File: src/rtl/processor_debug_pkg.sv
// Shared definitions for the processor debug host: host command and
// response codes, debug register map, and the controller state encoding.
package processor_debug_pkg;

  // Host command opcodes (first byte of a command)
  localparam logic [7:0] CMD_STATUS   = 8'h01;
  localparam logic [7:0] CMD_CONTINUE = 8'h02;
  localparam logic [7:0] CMD_DUMP     = 8'h03;
  localparam logic [7:0] CMD_READ_REG = 8'h04;

  // Single-byte replies
  localparam logic [7:0] RSP_CONT_OK    = 8'h02;
  localparam logic [7:0] RSP_NOT_HALTED = 8'hE0;
  localparam logic [7:0] RSP_BAD_ADDR   = 8'hE1;
  localparam logic [7:0] RSP_BAD_CMD    = 8'hEE;

  // Debug register map: 0..7 are r0..r7, 8 is the instruction pointer
  localparam logic [3:0] DEBUG_REG_IP    = 4'd8;
  localparam int         DEBUG_REG_COUNT = 9;

  typedef enum logic [2:0] {
    IDLE,
    GET_ARG,
    CONT_PULSE,
    SETUP,
    CAPTURE,
    SEND,
    RESP1
  } state_t;

endpackage

File: src/rtl/debug_word_serializer.sv
// Loads one WORD_SIZE word and emits it as (WORD_SIZE+7)/8 bytes, LSB first,
// on a valid/ready byte stream. Unused top bits of the last byte are zero.
// Ports:
//   clock, reset         system clock, synchronous active-high reset
//   load, word           capture a new word (only issued while idle)
//   rsp_valid/rsp_data   byte stream out, stable until taken
//   rsp_ready            consumer accepts the byte
//   done                 high in the cycle the last byte is taken
module debug_word_serializer #(
  parameter int WORD_SIZE = 18
) (
  input  logic                 clock,
  input  logic                 reset,
  input  logic                 load,
  input  logic [WORD_SIZE-1:0] word,
  output logic                 rsp_valid,
  output logic [7:0]           rsp_data,
  input  logic                 rsp_ready,
  output logic                 done
);
  localparam int NB = (WORD_SIZE + 7) / 8;
  localparam int PW = NB * 8;
  localparam int CW = $clog2(NB + 1);

  logic [PW-1:0] shreg;
  logic [CW-1:0] left;

  assign rsp_valid = (left != '0);
  assign rsp_data  = shreg[7:0];
  // Combinational so the owner can move on in the same edge the last byte
  // leaves, allowing the next host command one cycle later.
  assign done      = rsp_valid && rsp_ready && (left == CW'(1));

  always_ff @(posedge clock) begin
    if (reset) begin
      shreg <= '0;
      left  <= '0;
    end else if (load) begin
      shreg <= PW'(word);
      left  <= CW'(NB);
    end else if (rsp_valid && rsp_ready) begin
      // Shifting in zeros leaves rsp_data at 0 once the word is drained.
      shreg <= shreg >> 8;
      left  <= left - 1'b1;
    end
  end

endmodule

File: src/rtl/processor_debug_host.sv
// Host-side controller for the staged processor's wait/continue and debug
// read ports. Accepts byte commands (STATUS, CONTINUE, DUMP, READ_REG),
// pulses continue, reads r0..r7/ip and returns little-endian response bytes.
// Ports:
//   clock, reset                     system clock, synchronous active-high reset
//   cmd_valid/cmd_data/cmd_ready     host command byte stream in
//   rsp_valid/rsp_data/rsp_ready     response byte stream out
//   wait_for_continue                processor halted on a wait instruction
//   wait_continue_execution          one-cycle resume pulse
//   debug_get_param                  stops processor, enables the debug read mux
//   debug_reg_addr                   debug register select (0..8)
//   debug_data_out                   selected register value
module processor_debug_host
  import processor_debug_pkg::*;
#(
  parameter int WORD_SIZE     = 18,
  parameter int SETTLE_CYCLES = 1
) (
  input  logic                 clock,
  input  logic                 reset,
  input  logic                 cmd_valid,
  input  logic [7:0]           cmd_data,
  output logic                 cmd_ready,
  output logic                 rsp_valid,
  output logic [7:0]           rsp_data,
  input  logic                 rsp_ready,
  input  logic                 wait_for_continue,
  output logic                 wait_continue_execution,
  output logic                 debug_get_param,
  output logic [3:0]           debug_reg_addr,
  input  logic [WORD_SIZE-1:0] debug_data_out
);
  localparam int SW = $clog2(SETTLE_CYCLES + 1);

  state_t               state, state_n;
  logic [3:0]           addr_q, addr_n;
  logic                 dump_q, dump_n;
  logic [7:0]           resp_q, resp_n;
  logic [SW-1:0]        settle_q, settle_n;
  logic [WORD_SIZE-1:0] word_q;
  logic                 cmd_fire, settle_done;
  logic                 ser_valid, ser_done;
  logic [7:0]           ser_data;

  assign cmd_fire    = cmd_valid && cmd_ready;
  // debug_data_out is sampled on the edge that ends the last SETUP cycle,
  // i.e. SETTLE_CYCLES edges after debug_reg_addr changed.
  assign settle_done = (state == SETUP) && (settle_q == SW'(SETTLE_CYCLES - 1));

  always_ff @(posedge clock) begin
    if (reset) begin
      state    <= IDLE;
      addr_q   <= '0;
      dump_q   <= 1'b0;
      resp_q   <= '0;
      settle_q <= '0;
      word_q   <= '0;
    end else begin
      state    <= state_n;
      addr_q   <= addr_n;
      dump_q   <= dump_n;
      resp_q   <= resp_n;
      settle_q <= settle_n;
      if (settle_done) word_q <= debug_data_out;
    end
  end

  always_comb begin
    state_n  = state;
    addr_n   = addr_q;
    dump_n   = dump_q;
    resp_n   = resp_q;
    settle_n = settle_q;
    case (state)
      IDLE: if (cmd_fire) begin
        case (cmd_data)
          CMD_STATUS: begin
            resp_n  = {7'b0, wait_for_continue};
            state_n = RESP1;
          end
          CMD_CONTINUE:
            if (wait_for_continue) state_n = CONT_PULSE;
            else begin
              resp_n  = RSP_NOT_HALTED;
              state_n = RESP1;
            end
          CMD_DUMP:
            if (wait_for_continue) begin
              addr_n   = '0;
              dump_n   = 1'b1;
              settle_n = '0;
              state_n  = SETUP;
            end else begin
              resp_n  = RSP_NOT_HALTED;
              state_n = RESP1;
            end
          CMD_READ_REG: state_n = GET_ARG;
          default: begin
            resp_n  = RSP_BAD_CMD;
            state_n = RESP1;
          end
        endcase
      end
      GET_ARG: if (cmd_fire) begin
        if (cmd_data <= {4'b0, DEBUG_REG_IP}) begin
          addr_n   = cmd_data[3:0];
          dump_n   = 1'b0;
          settle_n = '0;
          state_n  = SETUP;
        end else begin
          resp_n  = RSP_BAD_ADDR;
          state_n = RESP1;
        end
      end
      CONT_PULSE: begin
        resp_n  = RSP_CONT_OK;
        state_n = RESP1;
      end
      SETUP:
        if (settle_done) state_n = CAPTURE;
        else settle_n = settle_q + 1'b1;
      CAPTURE: state_n = SEND;
      SEND: if (ser_done) begin
        // Halt is not re-checked here: a dump always runs to the ip word.
        if (dump_q && addr_q != DEBUG_REG_IP) begin
          addr_n   = addr_q + 4'd1;
          settle_n = '0;
          state_n  = SETUP;
        end else begin
          state_n = IDLE;
        end
      end
      RESP1: if (rsp_ready) state_n = IDLE;
      default: state_n = IDLE;
    endcase
  end

  debug_word_serializer #(.WORD_SIZE(WORD_SIZE)) u_ser (
    .clock     (clock),
    .reset     (reset),
    .load      (state == CAPTURE),
    .word      (word_q),
    .rsp_valid (ser_valid),
    .rsp_data  (ser_data),
    .rsp_ready (rsp_ready),
    .done      (ser_done)
  );

  assign cmd_ready               = (state == IDLE) || (state == GET_ARG);
  assign wait_continue_execution = (state == CONT_PULSE);
  assign debug_get_param         = (state == SETUP) || (state == CAPTURE) || (state == SEND);
  assign debug_reg_addr          = addr_q;
  assign rsp_valid               = (state == RESP1) || ser_valid;
  assign rsp_data                = (state == RESP1) ? resp_q : ser_data;

endmodule

File: config.mk
export PLATFORM = asap7
export DESIGN_NAME = processor_debug_host
export DESIGN_NICKNAME = d
export VERILOG_FILES = /design/src/rtl/processor_debug_pkg.sv /design/src/rtl/debug_word_serializer.sv /design/src/rtl/processor_debug_host.sv
export SDC_FILE = /design/constraint.sdc
export NUM_CORES = 1
export LEC_CHECK = 0
export BUFFER_PORTS_ARGS = -buffer_cell BUFx2_ASAP7_75t_R
export CORE_MARGIN = 1.2
export CORE_UTILIZATION = 50
export CORNER = BC
export CTS_BUF_LIST = BUFx4_ASAP7_75t_R BUFx8_ASAP7_75t_R
export CTS_CLUSTER_DIAMETER = 30
export DETAILED_ROUTE_END_ITERATION = 7
export GPL_TIMING_DRIVEN = 0
export PLACE_DENSITY_LB_ADDON = 0.3
export SETUP_SLACK_MARGIN = 50.0
export SYNTH_ARGS = -nofsm -noshare
export SYNTH_HDL_FRONTEND = slang
export SYNTH_SLANG_ARGS = --single-unit
File: constraint.sdc
# times in ps, capacitances in fF
create_clock -name clock -period 450 [get_ports clock]
set_input_delay 67.5 -clock clock [delete_from_list [all_inputs] [get_ports clock]]
set_output_delay 67.5 -clock clock [all_outputs]
set_load 1 [all_outputs]
==> results_dict.tcl, run 1 <==
set metrics [dict create \
    fin_nets 403 \
    fillers 411 \
    crit_start "state[2]" \
    hold_viol 0 \
    rrSetupSlack_ps 235 \
    synthTopCellsByArea "DFFHQNx1 36%, OA211x2 9.9%, NAND2x1 7.9%" \
    post-route-period-util_pct 63.5 \
    yosysTopAreaCell "DFFHQNx1" \
    drt_first_pass_iters 4 \
    syn_nets 354 \
    grt_max_degree 18 \
    critPathLaunchType "register" \
    finClkSkew_ps 3.64 \
    cpMostUsedCell "BUFx2" \
    drtIter0Drc 44 \
    synth_comb_area_leader "compound AO/OA/AOI/OAI gates" \
    synthToLayoutAreaGrowth_pct 14.5 \
    rsz0062_at_grt "false" \
    diodes 0 \
    ir_worst_vdd_uv 3910 \
    timing.rr.end "u_ser.shreg[8]" \
    cts_resized 0 \
    synth_cells 323 \
    total_power_w 0.000739 \
    wl_m2_um 321 \
    crit_family "buffers and inverters" \
    ys_seq_area_share_pct 36.1 \
    cts_tree "done" \
    required_ps 383 \
    drv_slew 0 \
    seqPwrFrac_pct 36.0 \
    portBuffers 42 \
    crit_arrival_ps 218 \
    synth_xor_xnor_area_share_pct 1.17 \
    m3WireLength_um 378 \
    period_needed_ps 286 \
    yosysWarnings 1 \
    synth-async-reset-ratio_pct 0 \
    status "finished clean" \
    p_sw_share_pct 40.0 \
    cts_hold_buf 0 \
    slew-limit-headroom_pct 86.3 \
    clock_tree.root_cell "BUFx4" \
    core.rowCount 33 \
    routedWlPerCell_um 1.83 \
    setup-tns-final_ps 0 \
    postCtsSetupRepairBufs 0 \
    synthAdderAreaFrac_pct 0 \
    cap_violations 0 \
    p_sw_w 0.000295 \
    slowest_delay_ps 55 \
    synth_area_um2 41.2 \
    die_w_um 11.5 \
    path_depth 6 \
    drive_gt1_share_pct 41.3 \
    reg2reg_depth 7 \
    die_height_um 11.5 \
    hp-class "primary input to register" \
    worstSetupEndpoint "rsp_data[1]" \
    clock_latency_ps 46 \
    grt_pass1_wl_mm 1.31 \
    num_vias 3030 \
    crit_path_cell_trace "BUFx2 -> OR3x1 -> BUFx2 -> NAND2x1 -> OA21x2 -> BUFx2" \
    worst-path-buf-inv 3 \
    cp_slowest_cell "DFFHQNx1" \
    wl_um 802 \
    synth-compound-area-share_pct 30.0 \
    rr_startpoint "state[2]" \
    worst-setup-path-type "register to primary output" \
    start_util_pct 51.2 \
    grt_pass1_vias 2869 \
    cts_buffer_depth 2 \
    crit_fanout 10 \
    drtAntennaViolNets 0 \
    htreeDepth 2 \
    tightest_slew_ps 43.7 \
    post-synth-top-area-fraction_pct 36.1 \
    core_area_um2 80.4 \
    power_leakage_nw 28.6 \
    via_per_inst 6.90 \
    yosysMostFrequentCell "DFFHQNx1" \
    grt_use_total_pct 7.43 \
    ys_ff_latch 51 \
    dp_hpwl_um 625 \
    drc 0 \
    dieArea_um2 132 \
    yosys.area_share.simple_pct 24.4 \
    setup_viol 0 \
    clkTransAtPathRegs_ps 24 \
    intPower_w 0.000443 \
    wl_m4_um 68 \
    overflow 0 \
    p_clk_share_pct 12.7 \
    clkSinkCount 51 \
    synth_flop_cell "DFFHQNx1" \
    synthTopCellsByCount "51 x DFFHQNx1, 37 x NAND2x1, 35 x OA211x2, 29 x INVx1, 19 x BUFx2" \
    max_freq_mhz 3500 \
    hold_slack_ps 39.4 \
    synth_cell_type_count 36 \
    power_density_mw_per_mm2 15700 \
    avgSynthCellArea_um2 0.127 \
    boundaryPins 47 \
    p_comb_share_pct 51.3 \
    final_core_util_pct 58.7 \
    crit_path_end_kind "primary output" \
    cts_buffers 5 \
    gp_congestion 0.567 \
]
## routing by layer
layer | vias to the layer above | track usage [%]
M1 | 1236 | -
M2 | 1571 | 17.0
M3 | 185 | 14.5
M4 | 36 | 2.30
M5 | 2 | 2.32
M6 | 0 | 0
M7 | - | 0
## state kept, by name (all words and copies together) (netlist names)
signal / cells
state: 3
resp_q: 4
u_ser.shreg: 18
debug_reg_addr: 4
settle_q: 1
dump_q: 1
u_ser.left: 2
word_q: 18
## stage by stage
stage / setup WS (ps) / std cells / area [um^2]
5_1_grt: 155 / 439 / 47.1
6_report: 164 / 439 / 47.1
3_5_place_dp: 203 / 431 / 46.1
4_1_cts: 164 / 439 / 47.1
3_3_place_gp: 205 / 431 / 46.1
2_1_floorplan: 231 / 323 / 41.2
## area by class of cell
class	instances	area, um^2	area share (%)
inverter	32	1.44	3.06
buffer	25	1.97	4.18
clock buffer	5	0.510	1.08
timing repair buffer	42	3.06	6.50
multi-input combinational	215	22.9	48.5
sequential	51	14.9	31.5
clock inverter	3	0.481	1.02
tap	66	1.92	4.08
## power by group through the flow
| stage | Clock [W] | Combinational, W | Sequential, W |
|---|---|---|---|
| global placement | 0 | 0.000375 | 0.000273 |
| floorplan | 0 | 0.000321 | 0.000270 |
| detailed placement | 0 | 0.000378 | 0.000274 |
| finish | 0.0000936 | 0.000379 | 0.000266 |
| global route | 0.0000976 | 0.000397 | 0.000269 |
| CTS | 0.0000934 | 0.000379 | 0.000266 |
## kinds of logic after synthesis
family / count (synthesis)
and+or+nand+nor: 110
AOI/OAI and AO/OA: 102
buffers and inverters: 57
DFF: 51
xor gates and xnor gates: 3
## worst register-to-register path: stages (launching register included)
cell and delay (ps):
DFFHQNx1 55, INVx2 23, AND3x1 35, AO21x1 17
BUFx3 17, BUFx3 24, OA211x2 24, OA21x2 15
## cells in the final DEF, fill, tap and decap left out, types with 2 or more instances in the layout
cell      Yosys  layout
BUFx2        19      61
DFFHQNx1     51      51
NAND2x1      37      37
OA211x2      35      35
INVx1        29      29
NOR2x1       15      15
AND2x2       14      14
OA21x2       13      13
AO21x1       13      13
OR3x1        12      12
AOI21x1      12      12
OR4x1        11      11
AND3x1       10      10
OAI22x1       7       7
BUFx3         5       5
OAI21x1       5       5
BUFx4         0       5
INVx2         3       4
OR5x1         4       4
AOI211x1      4       4
OR2x2         4       4
XOR2x2        2       2
AO221x1       2       2
AOI22x1       2       2
AO32x1        2       2
## how the worst min path moves through the flow
stage / endpoint / slack (ps) / startpoint / cells past startpoint
2_1_floorplan: settle_q / 38 / settle_q / 1
3_3_place_gp: settle_q / 39 / settle_q / 1
3_5_place_dp: settle_q / 40 / settle_q / 1
4_1_cts: word_q[13] / 40 / debug_data_out[13] / 2
5_1_grt: word_q[14] / 39 / debug_data_out[14] / 2
6_report: word_q[14] / 39 / debug_data_out[14] / 2
(Power assumes the default switching activity.)
==> run 2, diff against run 1 <==
clock period = 270 ps   (was 450 ps; I/O delays follow)
==> run 2 against run 1 <==
  * Combinational power rose by 96%
  * Power rose by 82%
  * Critical path depth rose by 1
  * Worst setup slack got worse by 120 ps
  * Clock skew fell by 0.16 ps
  * Cell count rose by 3.0%
  * Wire length rose by 5.1%
  * Non-clock buffer count rose by 13
  * Register-to-register slack got worse by 180 ps
  * Die area did not move
  * Sequential power rose by 67%
==> results_dict.tcl, run 2 (same netlist as run 1, synthesis figures left out) <==
set metrics [dict create \
    die_height_um 11.5 \
    intPower_w 0.000815 \
    grt_pass1_vias 2934 \
    num_vias 3177 \
    grt_use_total_pct 7.67 \
    crit_path_cell_trace "BUFx6f -> INVx6 -> OR3x1 -> BUFx6f -> BUFx3 -> AOI21x1 -> BUFx3" \
    tightest_slew_ps 42.6 \
    fillers 395 \
    rsz0062_at_grt "true" \
    crit_fanout 4 \
    overflow 0 \
    power_density_mw_per_mm2 27000 \
    p_clk_share_pct 11.6 \
    layout_common_cells "50 x BUFx2, 50 x DFFHQNx1, 36 x NAND2x1" \
    drt_first_pass_iters 4 \
    die_w_um 11.5 \
    drv_slew 0 \
    worst-path-buf-inv 5 \
    clock_tree.root_cell "BUFx4" \
    clock_latency_ps 45 \
    slowest_delay_ps 41 \
    htreeDepth 2 \
    post-route-period-util_pct 83.0 \
    preCtsSetupSlack_ps 49.5 \
    core_area_um2 80.4 \
    m3WireLength_um 409 \
    largestRegisters "u_ser.shreg: 18 flops, word_q: 18 flops" \
    p_sw_w 0.000526 \
    wl_um 843 \
    hold_viol 0 \
    status "finished clean" \
    grt_pass1_wl_mm 1.35 \
    clkTransAtPathRegs_ps 24 \
    setup-tns-final_ps 0 \
    max_freq_mhz 4460 \
    p_comb_share_pct 55.3 \
    worst-setup-path-type "register to primary output" \
    seqPwrFrac_pct 33.1 \
    drc 0 \
    via_per_inst 7.03 \
    p_sw_share_pct 39.3 \
    clkSinkCount 51 \
    finClkSkew_ps 3.48 \
    boundaryPins 47 \
    dp_hpwl_um 625 \
    cts_tree "done" \
    portBuffers 42 \
    cts_hold_buf 0 \
    critPathLaunchType "register" \
    ir_worst_vdd_uv 6480 \
    wl_m4_um 79 \
    wl_m2_um 319 \
    cts_buffers 5 \
    finalWorstSetupSlack_ps 45.8 \
    slew-limit-headroom_pct 86.7 \
    power_leakage_nw 32.1 \
    diodes 0 \
    cts_buffer_depth 2 \
    dieArea_um2 132 \
    crit_path_end_kind "primary output" \
    cap_violations 0 \
    routedWlPerCell_um 1.87 \
    core.rowCount 33 \
    crit_arrival_ps 184 \
    synthToLayoutAreaGrowth_pct 20.6 \
    drtAntennaViolNets 0 \
    required_ps 230 \
    gp_congestion 0.567 \
    fin_nets 416 \
    period_needed_ps 224 \
    cp_slowest_cell "DFFHQNx1" \
    hp-class "primary input to register" \
    drive_gt1_share_pct 44.6 \
    setup_viol 0 \
    start_util_pct 51.2 \
    grt_max_degree 18 \
    drtIter0Drc 69 \
    crit_family "buffers and inverters" \
]
run 2: cell count changes in the layout (fill, tap and decap cells not counted), moves of 2 or more:
cell / before / now
INVx6: 0 / 2
AND2x2: 14 / 12
BUFx3: 5 / 19
BUFx2: 61 / 50
BUFx6f: 1 / 10
INVx2: 4 / 2
AND2x4: 0 / 2
run 2: cell type report:
class	instances	area, um^2	share of cell area, %
clock buffer	5	0.510	1.03
clock inverter	3	0.481	0.969
multi-input combinational	215	23.2	46.8
timing repair buffer	55	4.61	9.28
inverter	32	1.59	3.20
buffer	25	2.42	4.88
sequential	51	14.9	30.0
tap	66	1.92	3.88
run 2: path summary, 6_finish.rpt:
path                      start             end  slack [ps]  depth (start not counted)
max                    state[0]     rsp_data[5]          46                          7
min          debug_data_out[14]      word_q[14]          13                          2
max reg2reg            state[2]  u_ser.shreg[8]          50                          9
min reg2reg            settle_q        settle_q          41                          1
run 2: layer usage:
layer	track usage (%)	share of wire, %	up-vias
M7	0	0	-
M6	0	0	0
M5	2.32	4.2	2
M4	2.24	9.4	48
M3	15.2	49	221
M2	17.5	38	1644
M1	-	-	1262
run 2: power groups by stage:
stage	sequential, W	clock (W)	combinational (W)
after floorplan	0.000450	0	0.000534
after global placement	0.000456	0	0.000626
after detailed placement	0.000456	0	0.000630
after global routing	0.000448	0.000163	0.000769
final	0.000444	0.000156	0.000741
after CTS	0.000444	0.000156	0.000709
run 2: through the flow:
step                power, W  hold slack, ps  instances  util (%)  instance area (um^2)
global route         0.00138            11.8        452      61.8                  49.6
finish               0.00134            12.6        452      61.8                  49.6
floorplan           0.000985            37.6        323         -                  41.2
global placement     0.00108            39.4        431      57.4                  46.1
CTS                  0.00131            12.8        449      61.1                  49.1
detailed placement   0.00109            39.7        431      57.4                  46.1
run 2: timing repair:
| item | CTS | global route |
|---|---|---|
| resized for setup | 33 | 7 |
| pin swaps | 2 | 1 |
| gates cloned | 0 | 0 |
| setup buffers | 10 | 3 |
| setup endpoints to repair | 10 | 11 |
run 2: worst register-to-register path: cells and delay by family (launching register included):
kind	cells	stage delay (ps)
flops	1	49
compound gates	3	56
buf+inv	5	79
simple gates	1	30
==> run 3, diff against run 2 <==
clock period = 180 ps   (was 270 ps; I/O delays follow)
==> run 3 against run 2 <==
  * The flow now finishes with violations (setup timing)
  * Cell area grew 16%
  * Critical path depth shrank 1
  * Non-clock buffer count grew 45
  * Clock power grew 67%
  * Worst hold slack lost 6.8 ps
  * Via count grew 8.3%
  * First-iteration DRC count grew 67%
  * Largest power group unchanged
==> results_dict.tcl, run 3 (same netlist as run 1, synthesis figures left out) <==
set metrics [dict create \
    status "complete, but fails checks" \
    violations "setup timing" \
    grt_pass1_vias 3259 \
    preCtsSetupSlack_ps -16.0 \
    boundaryPins 47 \
    total_power_w 0.00245 \
    finalWorstSetupSlack_ps -35.4 \
    post-route-period-util_pct 120 \
    power_density_mw_per_mm2 42400 \
    dp_hpwl_um 615 \
    clock_latency_ps 47 \
    cts_tree "done" \
    slowest_delay_ps 50 \
    placed_cell_area_um2 47.1 \
    gp_congestion 0.553 \
    cts_buffer_depth 2 \
    slew-limit-headroom_pct 86.6 \
    htreeDepth 2 \
    multi_input_area_um2 24.5 \
    fin_nets 461 \
    hp-class "primary input to register" \
    synthToLayoutAreaGrowth_pct 40.1 \
    die_w_um 11.5 \
    grtUsagem3_pct 17.0 \
    finClkSkew_ps 3.47 \
    cap_violations 0 \
    max_freq_mhz 4640 \
    power_leakage_nw 41.8 \
    final_core_util_pct 71.7 \
    drtAntennaViolNets 0 \
    stdcell_area_um2 57.6 \
    grt_max_degree 20 \
    critPathLaunchType "register" \
    crit_fanout 5 \
    grt_util_m2_pct 19.2 \
    layout_commonest_cell "BUFx2" \
    grt_use_total_pct 8.46 \
    register_area_um2 14.9 \
    worst-setup-path-type "register to primary output" \
    drive_gt1_share_pct 56.8 \
    portBuffers 42 \
    largestRegisters "u_ser.shreg: 18 flops, word_q: 18 flops" \
    drt_first_pass_iters 3 \
    diodes 0 \
    num_vias 3442 \
    clkSinkCount 51 \
    overflow 0 \
    routedWlPerCell_um 1.94 \
    crit_family "flip-flops" \
    required_ps 153 \
    rr_startpoint "state[1]" \
    dieArea_um2 132 \
    crit_path_end_kind "primary output" \
    use_m4_pct 1.86 \
    via_per_inst 6.93 \
    cpMostUsedCell "BUFx6f" \
    cp_slowest_cell "DFFHQNx2" \
    wl_um 963 \
    worst-path-buf-inv 3 \
    period_needed_ps 215 \
    fillers 368 \
    die_height_um 11.5 \
    busiest_layer "M2" \
    crit_path_cell_trace "BUFx6f -> OR3x1 -> BUFx6f -> NAND2x2 -> OA21x2 -> BUFx3" \
    clock_tree.root_cell "BUFx4" \
    clkTransAtPathRegs_ps 24 \
    drv_slew 0 \
    hold_path_startpoint "reset" \
    rsz0062_at_grt "true" \
    hold_viol 0 \
    core_area_um2 80.4 \
    core.rowCount 33 \
    ir_worst_vdd_uv 11100 \
    tightest_slew_ps 42.8 \
    crit_start "state[2]" \
    layout_common_cells "55 x BUFx2, 48 x DFFHQNx1, 35 x OA211x2" \
    crit_arrival_ps 188 \
    setup_viol 63 \
    drtIter0Drc 115 \
    grt_pass1_wl_mm 1.48 \
    cts_buffers 5 \
    drc 0 \
    start_util_pct 51.2 \
]
[run 3: cell types whose count changed in the layout (fill, tap and decap cells not counted), moves of 4 or more]
cell,previous run,this run
BUFx2,50,55
BUFx6f,10,33
NAND2x1,36,22
INVx1,28,24
BUFx12f,1,7
NAND2x2,1,15
BUFx3,19,29
AND3x1,9,5
[run 3: worst paths after layout]
path                       endpoint  slack, ps  cells after the start
hold reg to reg            settle_q         42                      1
setup / recovery        rsp_data[1]        -35                      6
setup reg to reg  debug_reg_addr[1]        -28                     10
hold / removal    debug_reg_addr[1]          6                      3
[run 3: per-stage QoR]
stage | instances | TNS, ps | hold slack (ps)
after detailed placement | 431 | -242 | 39.8
final | 497 | -1184 | 5.71
after CTS | 490 | -706 | 4.92
after global placement | 431 | -212 | 39.5
after floorplan | 323 | -3.72 | 36.6
after global routing | 497 | -1399 | 5.51
[run 3: cell type report]
| class | instances | share of cell area [%] |
|---|---|---|
| plain buffers | 25 | 5.79 |
| clock buffers | 5 | 0.885 |
| clock inverters | 3 | 1.42 |
| inverters | 32 | 2.91 |
| multi-input cells | 215 | 42.5 |
| flip-flops and latches | 51 | 25.9 |
| well taps | 66 | 3.34 |
| repair buffers | 100 | 17.3 |
[run 3: power breakdown]
part           internal [W]  total, W  switching [W]  leakage [nW]
combinational      0.000849   0.00151       0.000661          32.6
clock             0.0000874  0.000260       0.000172         0.710
sequential         0.000591  0.000675      0.0000835          8.49
[run 3: timing repair]
item / in CTS / in global routing
gates resized for setup: 85 / 22
setup buffers: 27 / 7
cloned: 6 / 0
hold buffers: 18 / 0
endpoints found under the setup margin: 67 / 67
endpoints found under the hold margin: 18 / 0
pin swaps: 20 / 27
[run 3: worst min-delay path: cells and delay by family]
kind / cells / cell delay (ps)
AO/OA/AOI/OAI: 1 / 6
AND/OR/NAND/NOR: 1 / 15
buffers and inverters: 1 / 16
[run 3: metal layers]
metal  share of wire, %  wire length, um
M7                    0                0
M4                  9.9               95
M2                   37              352
M6                    0                0
M3                   50              481
M5                  3.5               34
